$ cat src/rtl/pm_byte_loader.sv
// Program-memory write master: packs a little-endian byte stream into instruction words.
// Optional trailing XOR checksum byte when PM_LOADER_CKSUM_EN is defined.
module pm_byte_loader #(
  parameter int DATA_WIDTH = 32,
  parameter int ADD_WIDTH  = 7,
  parameter int WIDTH      = 8
) (
  input  logic                  clk,
  input  logic                  rst,
  input  logic                  start,
  input  logic [ADD_WIDTH-1:0]  base_addr,
  input  logic [ADD_WIDTH:0]    word_len,
  input  logic [WIDTH-1:0]      byte_in,
  input  logic                  byte_valid,
  output logic                  byte_ready,
  output logic                  pmWrEn,
  output logic [ADD_WIDTH-1:0]  pm_addr,
  output logic [DATA_WIDTH-1:0] instructionIn,
  output logic                  busy,
  output logic                  done,
  output logic                  cksum_err
);

  localparam int BEATS = DATA_WIDTH / WIDTH;
  localparam int BW    = (BEATS > 1) ? $clog2(BEATS) : 1;
  localparam logic [BW-1:0] LAST_BEAT = BW'(BEATS - 1);
  localparam logic [ADD_WIDTH:0] ONE_LEFT = (ADD_WIDTH + 1)'(1);

`ifdef PM_LOADER_CKSUM_EN
  typedef enum logic [2:0] {IDLE, COLLECT, WRITE, CKSUM, DONE} state_t;
`else
  typedef enum logic [1:0] {IDLE, COLLECT, WRITE, DONE} state_t;
`endif

  state_t                 state;
  logic [ADD_WIDTH-1:0]   addr;
  logic [ADD_WIDTH:0]     remaining;
  logic [BW-1:0]          beat;
  logic [DATA_WIDTH-1:0]  word;
  logic [DATA_WIDTH-1:0]  next_word;
  logic                   accept;

  assign accept = byte_valid && byte_ready;

  // New bytes enter at the top, so after BEATS shifts the first byte sits in the LSB.
  generate
    if (BEATS > 1) begin : g_shift
      assign next_word = {byte_in, word[DATA_WIDTH-1:WIDTH]};
    end else begin : g_single
      assign next_word = byte_in;
    end
  endgenerate

`ifdef PM_LOADER_CKSUM_EN
  logic [WIDTH-1:0] xor_acc;
  logic             cksum_flag;
  assign cksum_err = cksum_flag;
`else
  assign cksum_err = 1'b0;
`endif

  always_ff @(posedge clk) begin
    if (rst) begin
      state         <= IDLE;
      addr          <= '0;
      remaining     <= '0;
      beat          <= '0;
      word          <= '0;
      byte_ready    <= 1'b0;
      pmWrEn        <= 1'b0;
      pm_addr       <= '0;
      instructionIn <= '0;
      busy          <= 1'b0;
      done          <= 1'b0;
`ifdef PM_LOADER_CKSUM_EN
      xor_acc       <= '0;
      cksum_flag    <= 1'b0;
`endif
    end else begin
      pmWrEn <= 1'b0;
      done   <= 1'b0;
      case (state)
        IDLE: begin
          if (start) begin
            addr      <= base_addr;
            remaining <= word_len;
            beat      <= '0;
            word      <= '0;
`ifdef PM_LOADER_CKSUM_EN
            xor_acc    <= '0;
            cksum_flag <= 1'b0;
`endif
            if (word_len == '0) begin
              state <= DONE;
              done  <= 1'b1;
            end else begin
              state      <= COLLECT;
              busy       <= 1'b1;
              byte_ready <= 1'b1;
            end
          end
        end

        COLLECT: begin
          if (accept) begin
            word <= next_word;
`ifdef PM_LOADER_CKSUM_EN
            xor_acc <= xor_acc ^ byte_in;
`endif
            // Last beat goes straight to the write port so WRITE follows with no bubble.
            if (beat == LAST_BEAT) begin
              beat          <= '0;
              state         <= WRITE;
              byte_ready    <= 1'b0;
              pmWrEn        <= 1'b1;
              pm_addr       <= addr;
              instructionIn <= next_word;
            end else begin
              beat <= beat + 1'b1;
            end
          end
        end

        WRITE: begin
          addr      <= addr + 1'b1;
          remaining <= remaining - 1'b1;
          if (remaining == ONE_LEFT) begin
`ifdef PM_LOADER_CKSUM_EN
            state      <= CKSUM;
            byte_ready <= 1'b1;
`else
            state <= DONE;
            done  <= 1'b1;
            busy  <= 1'b0;
`endif
          end else begin
            state      <= COLLECT;
            byte_ready <= 1'b1;
          end
        end

`ifdef PM_LOADER_CKSUM_EN
        CKSUM: begin
          if (accept) begin
            if (byte_in != xor_acc) cksum_flag <= 1'b1;
            state      <= DONE;
            done       <= 1'b1;
            busy       <= 1'b0;
            byte_ready <= 1'b0;
          end
        end
`endif

        DONE: begin
          state <= IDLE;
        end

        default: begin
          state <= IDLE;
        end
      endcase
    end
  end

endmodule

$ cat config.mk
export PLATFORM = ihp-sg13g2
export DESIGN_NAME = pm_byte_loader
export DESIGN_NICKNAME = d
export VERILOG_FILES = /design/src/rtl/pm_byte_loader.sv
export SDC_FILE = /design/constraint.sdc
export NUM_CORES = 1
export LEC_CHECK = 0
export BUFFER_PORTS_ARGS = -buffer_cell sg13g2_buf_4
export CAP_MARGIN = 15
export CORE_ASPECT_RATIO = 1.25
export CORE_UTILIZATION = 62
export CTS_CLUSTER_SIZE = 7
export DETAILED_ROUTE_END_ITERATION = 7
export PLACE_DENSITY = 0.88
export SYNTH_ARGS = -nofsm -noshare
export SYNTH_HDL_FRONTEND = slang
export SYNTH_SLANG_ARGS = --single-unit
export TNS_END_PERCENT = 10
$ cat constraint.sdc
create_clock -name clk -period 3.4 [get_ports clk]
set_clock_uncertainty 0.1 [all_clocks]
set_input_delay 0.34 -clock clk [delete_from_list [all_inputs] [get_ports clk]]
set_output_delay 0.34 -clock clk [all_outputs]
set_load 0.005 [all_outputs]
==> impl_metrics.csv, run 1 <==
group,metric,value,unit
run_status,status,"finished with violations",
run_status,violations,"fanout limit",
detailed_routing,drtPass1Iterations,4,
power_and_ir_drop,leakagePower,240,nW
clocking,clk_root_buffer_cell,"buf_4",
clocking,clkLatencyLatePin,330,ps
worst_setup_path,cp_slowest_cell,"dfrbpq_1",
floorplanning,tap_cells,0,
timing,fin_setup_tns,0,ps
synth,synth_warnings,1,
synth,synthMostInstantiatedCell,"dfrbpq_1",
synth,yosys.area.top_type,"dfrbpq_1",
floorplanning,core_area,12600,um^2
timing,rsz0062_at_grt,"no",
place,place_ws,1620,ps
timing,drv_fanout,1,
min_path,hold_path.class,"input port to flip-flop",
timing,finalCritPeriodShare,49.6,%
power_and_ir_drop,power_density,222,nW/um^2
global_routing,grt_max_degree,17,
final_layout,final_cells,613,
clocking,cts_tree,"done",
floorplanning,start_util,63.6,%
detailed_routing,dr.first_iter.drc_count,241,
timing,tightestPinTransition,336,ps
final_layout,stdcell_area,9730,um^2
min_path,holdPathEnd,"instructionIn[25]",
worst_setup_path,crit_type,"flip-flop to flip-flop",
worst_setup_path,crit_fanout,8,
place,portBuffers,69,
synth,ys_top_cells_by_area,"dfrbpq_1 52%, a21oi_2 7.0%, nand2_2 5.3%",
clocking,numCtsBuffers,17,
clocking,cts.path.max_buffers,2,
final_layout,fin_nets,632,
global_routing,grt_pass1_vias,3394,
timing,period_needed,1690,ps
worst_setup_path,setup.worst_path.end_class,"flip-flop",
global_routing,grt_overflow_total,0,
worst_setup_path,reg2reg_to,"instructionIn[17]",
synth,synth_cells,425,
worst_setup_path,r2r_start,"state[1]",
global_routing,antenna_found_initial,0,
clocking,clock_sinks,86,
min_path,hold_depth,3,
final_layout,layout-drive-gt1-share,27.6,%
detailed_routing,routed_wl,14.1,mm
synth,synth.top_cell.area_share,52.4,%
timing,final-setup-viol-count,0,
final_layout,insertedDiodeCount,0,
worst_setup_path,r2r_slack,1710,ps
worst_setup_path,critPathBufInv,4,
synth,yosys-top-cells-count,"86 x dfrbpq_1, 46 x nand2b_1, 46 x nor2_1",
clocking,cts_resized,0,
clocking,htreeDepth,4,
min_path,worstHoldStart,"byte_in[1]",
synth,yosysSeqAreaShare,52.4,%
worst_setup_path,r2r_cells,7,
synth,synth_area_per_cell,18.9,um^2
floorplanning,die_h,162,um
clocking,postCtsSetupRepairBufs,0,
timing,timing.slew.headroom,86.6,%
detailed_routing,viasPerCell,5.69,
floorplanning,dieArea,22200,um^2
floorplanning,io_pins,71,
timing,slew_violations,0,
place,dp_hpwl,11.3,mm
power_and_ir_drop,total_power,2.16,mW
detailed_routing,drc_errors,0,
worst_setup_path,crit_chain,"inv_1 -> and3_2 -> buf_1 -> buf_1 -> buf_1 -> nand2b_1 -> a21oi_2",
place,placed_cells,586,
timing,hold_violations,0,
job,cap_violations,0,
floorplanning,num_rows,33,
timing,fmax,593,MHz
detailed_routing,drt-wirelength-per-cell,23.1,um
floorplanning,die_w,137,um
global_routing,grt_pass1_wl,22.1,mm
timing,setup_slack,1710,ps
place,gp_congestion,0.498,
detailed_routing,drtAntennaViolNets,0,
detailed_routing,num_vias,3490,
synth,synth_seq_cells,86,
final_layout,area_delta_synth_final,21.1,%
synth,syn_area,8040,um^2
synth,synth_cell_types,37,
synth,ys_dominant_reg_cell,"dfrbpq_1",
worst_setup_path,required,3500,ps
place,place_area,9290,um^2
worst_setup_path,crit_path_max_incr_delay,240,ps
worst_setup_path,cp_data_arrival_time,1790,ps
worst_setup_path,startpoint_type,"flip-flop",
worst_setup_path,path_common_cell,"buf_1",
power_and_ir_drop,vdd_drop_max,4.72,mV
worst_setup_path,critical-path-top-delay-family,"buffers and inverters",
clocking,cts_hold_buf,0,
clocking,path_clk_slew,40,ps
global_routing,track_usage,8.73,%
## cell type report
class,count,area (um^2)
tie,87,631
fill,554,2900
clock inverter,10,54.4
sequential,86,4210
multi-input combinational,296,3110
timing repair buffer,108,1280
clock buffer,17,392
inverter,9,49.0
## cell usage in the layout (no fill, tap or decap), drive strengths merged, types with 11 or more instances in the layout
| cell | instances |
|---|---|
| buf | 125 |
| a22oi | 27 |
| nand2 | 42 |
| nand2b | 46 |
| nor3 | 11 |
| o21ai | 18 |
| nor2 | 46 |
| inv | 19 |
| dfrbpq | 86 |
| tiehi | 86 |
| a21oi | 52 |
## tightest hold or removal path, stage by stage
cell     delay, ps
buf_4           60
nand2_2         30
a21oi_2         40
## per-stage QoR
stage / utilization, % / hold WS, ps
floorplan: - / 175
global placement: 73.5 / 186
detailed placement: 73.5 / 191
CTS: 77.0 / 66.8
global route: 77.0 / 63.7
finish: 77.0 / 79.5
## where the power goes
group	total, mW	switching (mW)	internal (mW)
sequential	1.41	0.0163	1.39
clock	0.621	0.258	0.363
combinational	0.126	0.0771	0.0493
## how the worst max path moves through the flow
stage	start	endpoint	depth (start not counted)
after floorplan	byte_valid	instructionIn[17]	6
after global placement	byte_valid	instructionIn[17]	8
after detailed placement	byte_valid	instructionIn[17]	8
after CTS	state[0]	instructionIn[17]	7
after global routing	state[0]	instructionIn[17]	7
final	state[1]	instructionIn[17]	7
## layer usage
layer | wire [um] | track usage [%] | share of wire [%] | vias to the layer above
Metal4 | 538 | 0.214 | 3.8 | 2
Metal5 | 5 | 0 | 0.035 | -
Metal1 | - | - | - | 1815
Metal3 | 5160 | 10.8 | 36 | 108
Metal2 | 8440 | 26.3 | 60 | 1565
## state kept, by name, indices dropped and copies added, names as in the netlist
name and flops:
byte_ready 1, word 24, addr 7, beat 2, done 1, pmWrEn 1, instructionIn 32, remaining 8
pm_addr 7, state 2, busy 1
## cell families after synthesis
family                 after synthesis  share of synthesized area [%]
AND/OR/NAND/NOR                    187                           22.2
AO/OA/AOI/OAI                      105                           15.6
flip-flops                          86                           52.4
buffers and inverters               41                           8.76
multiplexers                         3                          0.677
other                                2                          0.181
XOR/XNOR                             1                          0.181
Power figures use the tool's default switching activity.
==> inputs of run 2 (changes only) <==
--- a/config.mk
+++ b/config.mk
@@ -8,10 +8,10 @@
 export BUFFER_PORTS_ARGS = -buffer_cell sg13g2_buf_4
 export CAP_MARGIN = 15
 export CORE_ASPECT_RATIO = 1.25
-export CORE_UTILIZATION = 62
+export CORE_UTILIZATION = 57
 export CTS_CLUSTER_SIZE = 7
 export DETAILED_ROUTE_END_ITERATION = 7
-export PLACE_DENSITY = 0.88
+export PLACE_DENSITY = 0.82
 export SYNTH_ARGS = -nofsm -noshare
 export SYNTH_HDL_FRONTEND = slang
 export SYNTH_SLANG_ARGS = --single-unit
==> constraint.sdc (replaced) <==
create_clock -name clk -period 1.68 [get_ports clk]
set_clock_uncertainty 0.1 [all_clocks]
set_input_delay 0.168 -clock clk [delete_from_list [all_inputs] [get_ports clk]]
set_output_delay 0.168 -clock clk [all_outputs]
set_load 0.005 [all_outputs]
==> run 2 against run 1 <==
The flow still finishes with violations (fanout limit). Cell area rose by 3.9%. Sequential power rose by 100%. Total power rose by 100%. Clock power rose by 100%. Combinational power rose by 130%. Sequential share of layout area fell by 1.6 points. First-iteration DRC count fell by 20%. Clock-buffer cell count did not move.
==> impl_metrics.csv, run 2 (synthesized netlist as in run 1, its figures left out) <==
group,metric,value,unit
worst_setup_path,r2r_start,"state[0]",
worst_setup_path,endpoint,"word[30]",
clocking,path_clk_slew,30,ps
min_path,hold_path.class,"input port to flip-flop",
timing,finalCritPeriodShare,84.5,%
power_and_ir_drop,p_int,3.68,mW
worst_setup_path,r2r_slack,260,ps
clocking,cts_resized,0,
place,place_ws,288,ps
place,portBuffers,69,
final_layout,final_cell_mix,"86 x dfrbpq_1, 86 x tiehi, 70 x buf_4, 46 x nor2_1, 46 x nand2b_1",
power_and_ir_drop,vdd_drop_max,5.99,mV
clocking,numCtsBuffers,17,
place,gp_congestion,0.515,
global_routing,grt_pass1_vias,3684,
timing,hold_ws,35.3,ps
timing,setup_slack,260,ps
job,cap_violations,0,
worst_setup_path,crit_type,"flip-flop to flip-flop",
run_status,status,"finished with violations",
floorplanning,start_util,59.2,%
worst_setup_path,setup.worst_path.end_class,"flip-flop",
final_layout,top_regs,"instructionIn (32), word (24), remaining (8)",
floorplanning,io_pins,71,
clocking,clk_root_buffer_cell,"buf_4",
clocking,htreeDepth,4,
worst_setup_path,crit_fanout,8,
worst_setup_path,r2r_cells,6,
global_routing,grt_max_degree,17,
clocking,cts.path.max_buffers,2,
timing,period_needed,1420,ps
power_and_ir_drop,p_comb_share,6.5,%
detailed_routing,drtAntennaViolNets,0,
detailed_routing,drc_errors,0,
power_and_ir_drop,p_sw,0.715,mW
floorplanning,die_w,141,um
worst_setup_path,cp_data_arrival_time,1530,ps
final_layout,insertedDiodeCount,0,
global_routing,antenna_found_initial,0,
global_routing,grt_pass1_wl,24.3,mm
timing,rsz0062_at_grt,"no",
detailed_routing,viasPerCell,5.54,
worst_setup_path,reg2reg_to,"word[30]",
global_routing,track_usage,9.04,%
floorplanning,num_rows,34,
floorplanning,die_h,168,um
clocking,clock_sinks,86,
clocking,cts_tree,"done",
floorplanning,dieArea,23700,um^2
place,dp_hpwl,11.5,mm
timing,drv_fanout,1,
final_layout,top_register,"instructionIn",
timing,tightestPinTransition,378,ps
worst_setup_path,required,1790,ps
global_routing,grt_overflow_total,0,
timing,hold_violations,0,
final_layout,layout-drive-gt1-share,27.2,%
power_and_ir_drop,power.share.switching,16.3,%
worst_setup_path,critical_path.startpoint,"state[0]",
power_and_ir_drop,leakagePower,288,nW
timing,fin_setup_tns,0,ps
final_layout,largest_reg_flops,32,
detailed_routing,drtPass1Iterations,4,
detailed_routing,drt-wirelength-per-cell,23.2,um
timing,timing.slew.headroom,84.9,%
detailed_routing,dr.first_iter.drc_count,193,
power_and_ir_drop,total_power,4.40,mW
final_layout,fin_nets,658,
power_and_ir_drop,power_frac_seq,64.9,%
timing,final-setup-viol-count,0,
clocking,postCtsSetupRepairBufs,0,
power_and_ir_drop,power_density,435,nW/um^2
worst_setup_path,startpoint_type,"flip-flop",
timing,fmax,704,MHz
floorplanning,tap_cells,0,
detailed_routing,routed_wl,14.8,mm
run_status,violations,"fanout limit",
detailed_routing,num_vias,3542,
floorplanning,core_area,13600,um^2
timing,slew_violations,0,
power_and_ir_drop,pwr-share-clk,28.6,%
clocking,clkLatencyLatePin,330,ps
final_layout,area_delta_synth_final,25.8,%
==> run 2: how the worst min path moves through the flow <==
stage | from | cells past startpoint | end
finish | word_len[5] | 4 | remaining[5]
global route | word_len[3] | 4 | state[1]
CTS | word_len[2] | 3 | remaining[2]
global placement | word[8] | 2 | instructionIn[0]
floorplan | byte_in[0] | 2 | instructionIn[24]
detailed placement | word[8] | 2 | instructionIn[0]
==> run 2: layer usage <==
layer	wire length, um	global-route usage [%]	vias up
Metal4	639	0.402	0
Metal3	5630	12.2	97
Metal1	-	-	1882
Metal2	8540	25.0	1563
Metal5	0	0	-
==> run 2: cell type report <==
| cell class | count | area [um^2] |
|---|---|---|
| Tie cell | 87 | 631 |
| Fill cell | 578 | 3460 |
| Clock inverter | 10 | 54.4 |
| Sequential cell | 86 | 4210 |
| Clock buffer | 17 | 392 |
| Timing Repair Buffer | 134 | 1670 |
| Multi-Input combinational cell | 296 | 3110 |
| Inverter | 9 | 49.0 |
==> run 2: repair_timing <==
item / CTS / global route
endpoints found under the setup margin: 0 / 0
hold endpoints to repair: 25 / 0
hold buffers: 17 / 0
==> run 2: metrics by stage <==
stage,instances,area (um^2),util [%]
6_report,639,10100,74.5
2_1_floorplan,510,8660,-
3_5_place_dp,595,9390,69.2
3_3_place_gp,595,9390,69.2
5_1_grt,639,10100,74.5
4_1_cts,639,10100,74.5
==> run 2: critical path, cell delays in order, from the launching register on <==
cell	delay (ps)
dfrbpq_1	200
buf_1	150
nor2b_1	90
o21ai_1	330
buf_1	250
a22oi_1	100
nor2_1	70
==> run 2: power groups by stage <==
stage | logic (mW) | registers (mW) | clock network, mW
global placement | 0.246 | 2.88 | 0
CTS | 0.278 | 2.85 | 1.29
detailed placement | 0.253 | 2.88 | 0
floorplan | 0.173 | 2.87 | 0
global route | 0.317 | 2.85 | 1.38
finish | 0.285 | 2.85 | 1.26
==> inputs of run 3 (changes only) <==
--- a/config.mk
+++ b/config.mk
@@ -8,10 +8,10 @@
 export BUFFER_PORTS_ARGS = -buffer_cell sg13g2_buf_4
 export CAP_MARGIN = 15
 export CORE_ASPECT_RATIO = 1.25
-export CORE_UTILIZATION = 57
+export CORE_UTILIZATION = 52
 export CTS_CLUSTER_SIZE = 7
 export DETAILED_ROUTE_END_ITERATION = 7
-export PLACE_DENSITY = 0.82
+export PLACE_DENSITY = 0.78
 export SYNTH_ARGS = -nofsm -noshare
 export SYNTH_HDL_FRONTEND = slang
 export SYNTH_SLANG_ARGS = --single-unit
==> constraint.sdc (replaced) <==
create_clock -name clk -period 1.3 [get_ports clk]
set_clock_uncertainty 0.1 [all_clocks]
set_input_delay 0.13 -clock clk [delete_from_list [all_inputs] [get_ports clk]]
set_output_delay 0.13 -clock clk [all_outputs]
set_load 0.005 [all_outputs]
==> run 3 against run 2 <==
The run still ends with fanout limit unresolved. First-iteration DRC count up 16%. Combinational power rose by 37%. Register-to-register slack lost 190 ps. Clock-buffer cell count stayed put. Cell count up 1.4%. Critical endpoint is now instructionIn[26]. Wire length increased by 0.40%. Sequential power increased by 29%. Hold slack got worse by 21 ps. Critical path depth stayed put. Sequential share of layout area fell by 0.65 points. Non-clock buffer count is 9 higher.
==> impl_metrics.csv, run 3 (synthesized netlist as in run 1, its figures left out) <==
group,metric,value,unit
clocking,clock_sinks,86,
timing,hold_violations,0,
final_layout,area_delta_synth_final,27.8,%
floorplanning,core_area,15100,um^2
power_and_ir_drop,power_frac_seq,64.6,%
global_routing,antenna_found_initial,0,
detailed_routing,drtPass1Iterations,4,
min_path,holdPathEnd,"addr[6]",
power_and_ir_drop,p_int,4.77,mW
global_routing,grt_max_degree,17,
timing,tightestPinTransition,278,ps
detailed_routing,drt-wirelength-per-cell,23.0,um
final_layout,final_common_cell,"tiehi",
power_and_ir_drop,power_density,555,nW/um^2
global_routing,grt_pass1_vias,3611,
power_and_ir_drop,vdd_drop_max,6.34,mV
clocking,postCtsSetupRepairBufs,0,
power_and_ir_drop,power.share.switching,16.3,%
timing,timing.slew.headroom,88.9,%
min_path,worstHoldStart,"base_addr[6]",
final_layout,fillCellCount,719,
worst_setup_path,path_common_cell,"and3_2",
timing,hold_ws,14.1,ps
job,cap_violations,0,
detailed_routing,viasPerCell,5.46,
final_layout,layout-drive-gt1-share,29.2,%
floorplanning,io_pins,71,
final_layout,largest_reg_flops,32,
worst_setup_path,r2r_slack,70,ps
worst_setup_path,crit_path_max_incr_delay,230,ps
detailed_routing,routed_wl,14.9,mm
worst_setup_path,startpoint_type,"flip-flop",
final_layout,final_cells,648,
timing,rsz0062_at_grt,"no",
worst_setup_path,critical-path-top-delay-family,"simple AND/OR/NAND/NOR gates",
run_status,status,"finished with violations",
timing,fmax,815,MHz
min_path,hold_depth,4,
timing,fin_setup_tns,0,ps
global_routing,grt_overflow_total,0,
detailed_routing,num_vias,3541,
worst_setup_path,cp_data_arrival_time,1330,ps
detailed_routing,drc_errors,0,
clocking,clkLatencyLatePin,330,ps
min_path,hold_path.class,"input port to flip-flop",
worst_setup_path,crit_chain,"and3_2 -> and3_2 -> buf_8 -> buf_2 -> nand2b_1 -> a21oi_2",
run_status,violations,"fanout limit",
place,dp_hpwl,11.6,mm
final_layout,final_cell_mix,"86 x tiehi, 85 x dfrbpq_1, 73 x buf_4, 46 x nor2_1, 46 x nand2b_1",
floorplanning,die_h,174,um
final_layout,insertedDiodeCount,0,
timing,period_needed,1230,ps
floorplanning,start_util,53.3,%
worst_setup_path,setup.worst_path.end_class,"flip-flop",
worst_setup_path,required,1410,ps
detailed_routing,dr.first_iter.drc_count,224,
clocking,clk_root_buffer_cell,"buf_4",
final_layout,top_regs,"instructionIn (32), word (24), remaining (8)",
power_and_ir_drop,p_sw,0.928,mW
timing,drv_fanout,1,
place,gp_congestion,0.511,
power_and_ir_drop,p_comb_share,6.8,%
timing,finalCritPeriodShare,94.4,%
power_and_ir_drop,pwr-share-clk,28.5,%
clocking,numCtsBuffers,17,
floorplanning,dieArea,25400,um^2
final_layout,top_register,"instructionIn",
final_layout,fin_nets,667,
final_layout,fin_util,68.1,%
floorplanning,num_rows,36,
floorplanning,tap_cells,0,
power_and_ir_drop,leakagePower,368,nW
floorplanning,die_w,146,um
global_routing,grt_pass1_wl,23.6,mm
worst_setup_path,crit_type,"flip-flop to flip-flop",
clocking,htreeDepth,4,
worst_setup_path,critPathBufInv,2,
timing,slew_violations,0,
place,portBuffers,69,
place,placed_cells,601,
worst_setup_path,reg2reg_to,"instructionIn[26]",
clocking,cts_tree,"done",
clocking,cts.path.max_buffers,2,
worst_setup_path,crit_fanout,8,
detailed_routing,drtAntennaViolNets,0,
worst_setup_path,cp_slowest_cell,"and3_2",
worst_setup_path,r2r_cells,6,
clocking,path_clk_slew,40,ps
worst_setup_path,r2r_start,"byte_ready",
timing,final-setup-viol-count,0,
global_routing,track_usage,8.09,%
[run 3: cell count changes in the layout (fill, tap and decap cells not counted), sizes merged]
| cell | delta |
|---|---|
| buf | +6 |
| dlygate4sd3 | +3 |
[run 3: layout make-up]
type                    count  area [um^2]  area share [%]
clock inverters            10         54.4           0.530
tie cells                  87          631            6.14
repair buffers            143         1830            17.8
inverters                   9         49.0           0.477
multi-input cells         296         3110            30.2
flip-flops and latches     86         4210            41.0
clock buffers              17          392            3.81
[run 3: worst max-delay path by stage]
stage	start	end	cells after the start
5_1_grt	byte_ready	instructionIn[26]	6
2_1_floorplan	state[0]	instructionIn[17]	7
6_report	byte_ready	instructionIn[26]	6
4_1_cts	state[0]	word[11]	7
3_3_place_gp	state[1]	remaining[0]	6
3_5_place_dp	state[1]	remaining[7]	6
[run 3: worst min-delay path, cell delays in order]
cell	delay (ps)
buf_4	60
or2_1	100
o21ai_1	40
a221oi_1	80
[run 3: repair_timing]
| action | CTS | global route |
|---|---|---|
| resized for setup | 0 | 9 |
| setup endpoints to repair | 0 | 32 |
| hold buffers | 20 | 0 |
| hold endpoints to repair | 32 | 0 |
[run 3: routing by layer]
layer | track usage (%) | wire (um)
Metal2 | 22.6 | 8580
Metal3 | 11.0 | 5710
Metal4 | 0.233 | 579
Metal5 | 0 | 0
[run 3: power groups by stage]
stage / clock network (mW) / logic (mW) / registers (mW)
finish: 1.63 / 0.390 / 3.69
global route: 1.77 / 0.429 / 3.69
CTS: 1.66 / 0.378 / 3.68
detailed placement: 0 / 0.337 / 3.72
global placement: 0 / 0.331 / 3.72
floorplan: 0 / 0.223 / 3.71
[run 3: through the flow]
stage                     power, mW  setup WS [ps]  instance area [um^2]
final                          5.70           72.4                 10300
after detailed placement       4.06           18.4                  9480
after global placement         4.05           76.9                  9480
after floorplan                3.94            200                  8660
after CTS                      5.72           4.89                 10300
after global routing           5.88           11.4                 10300
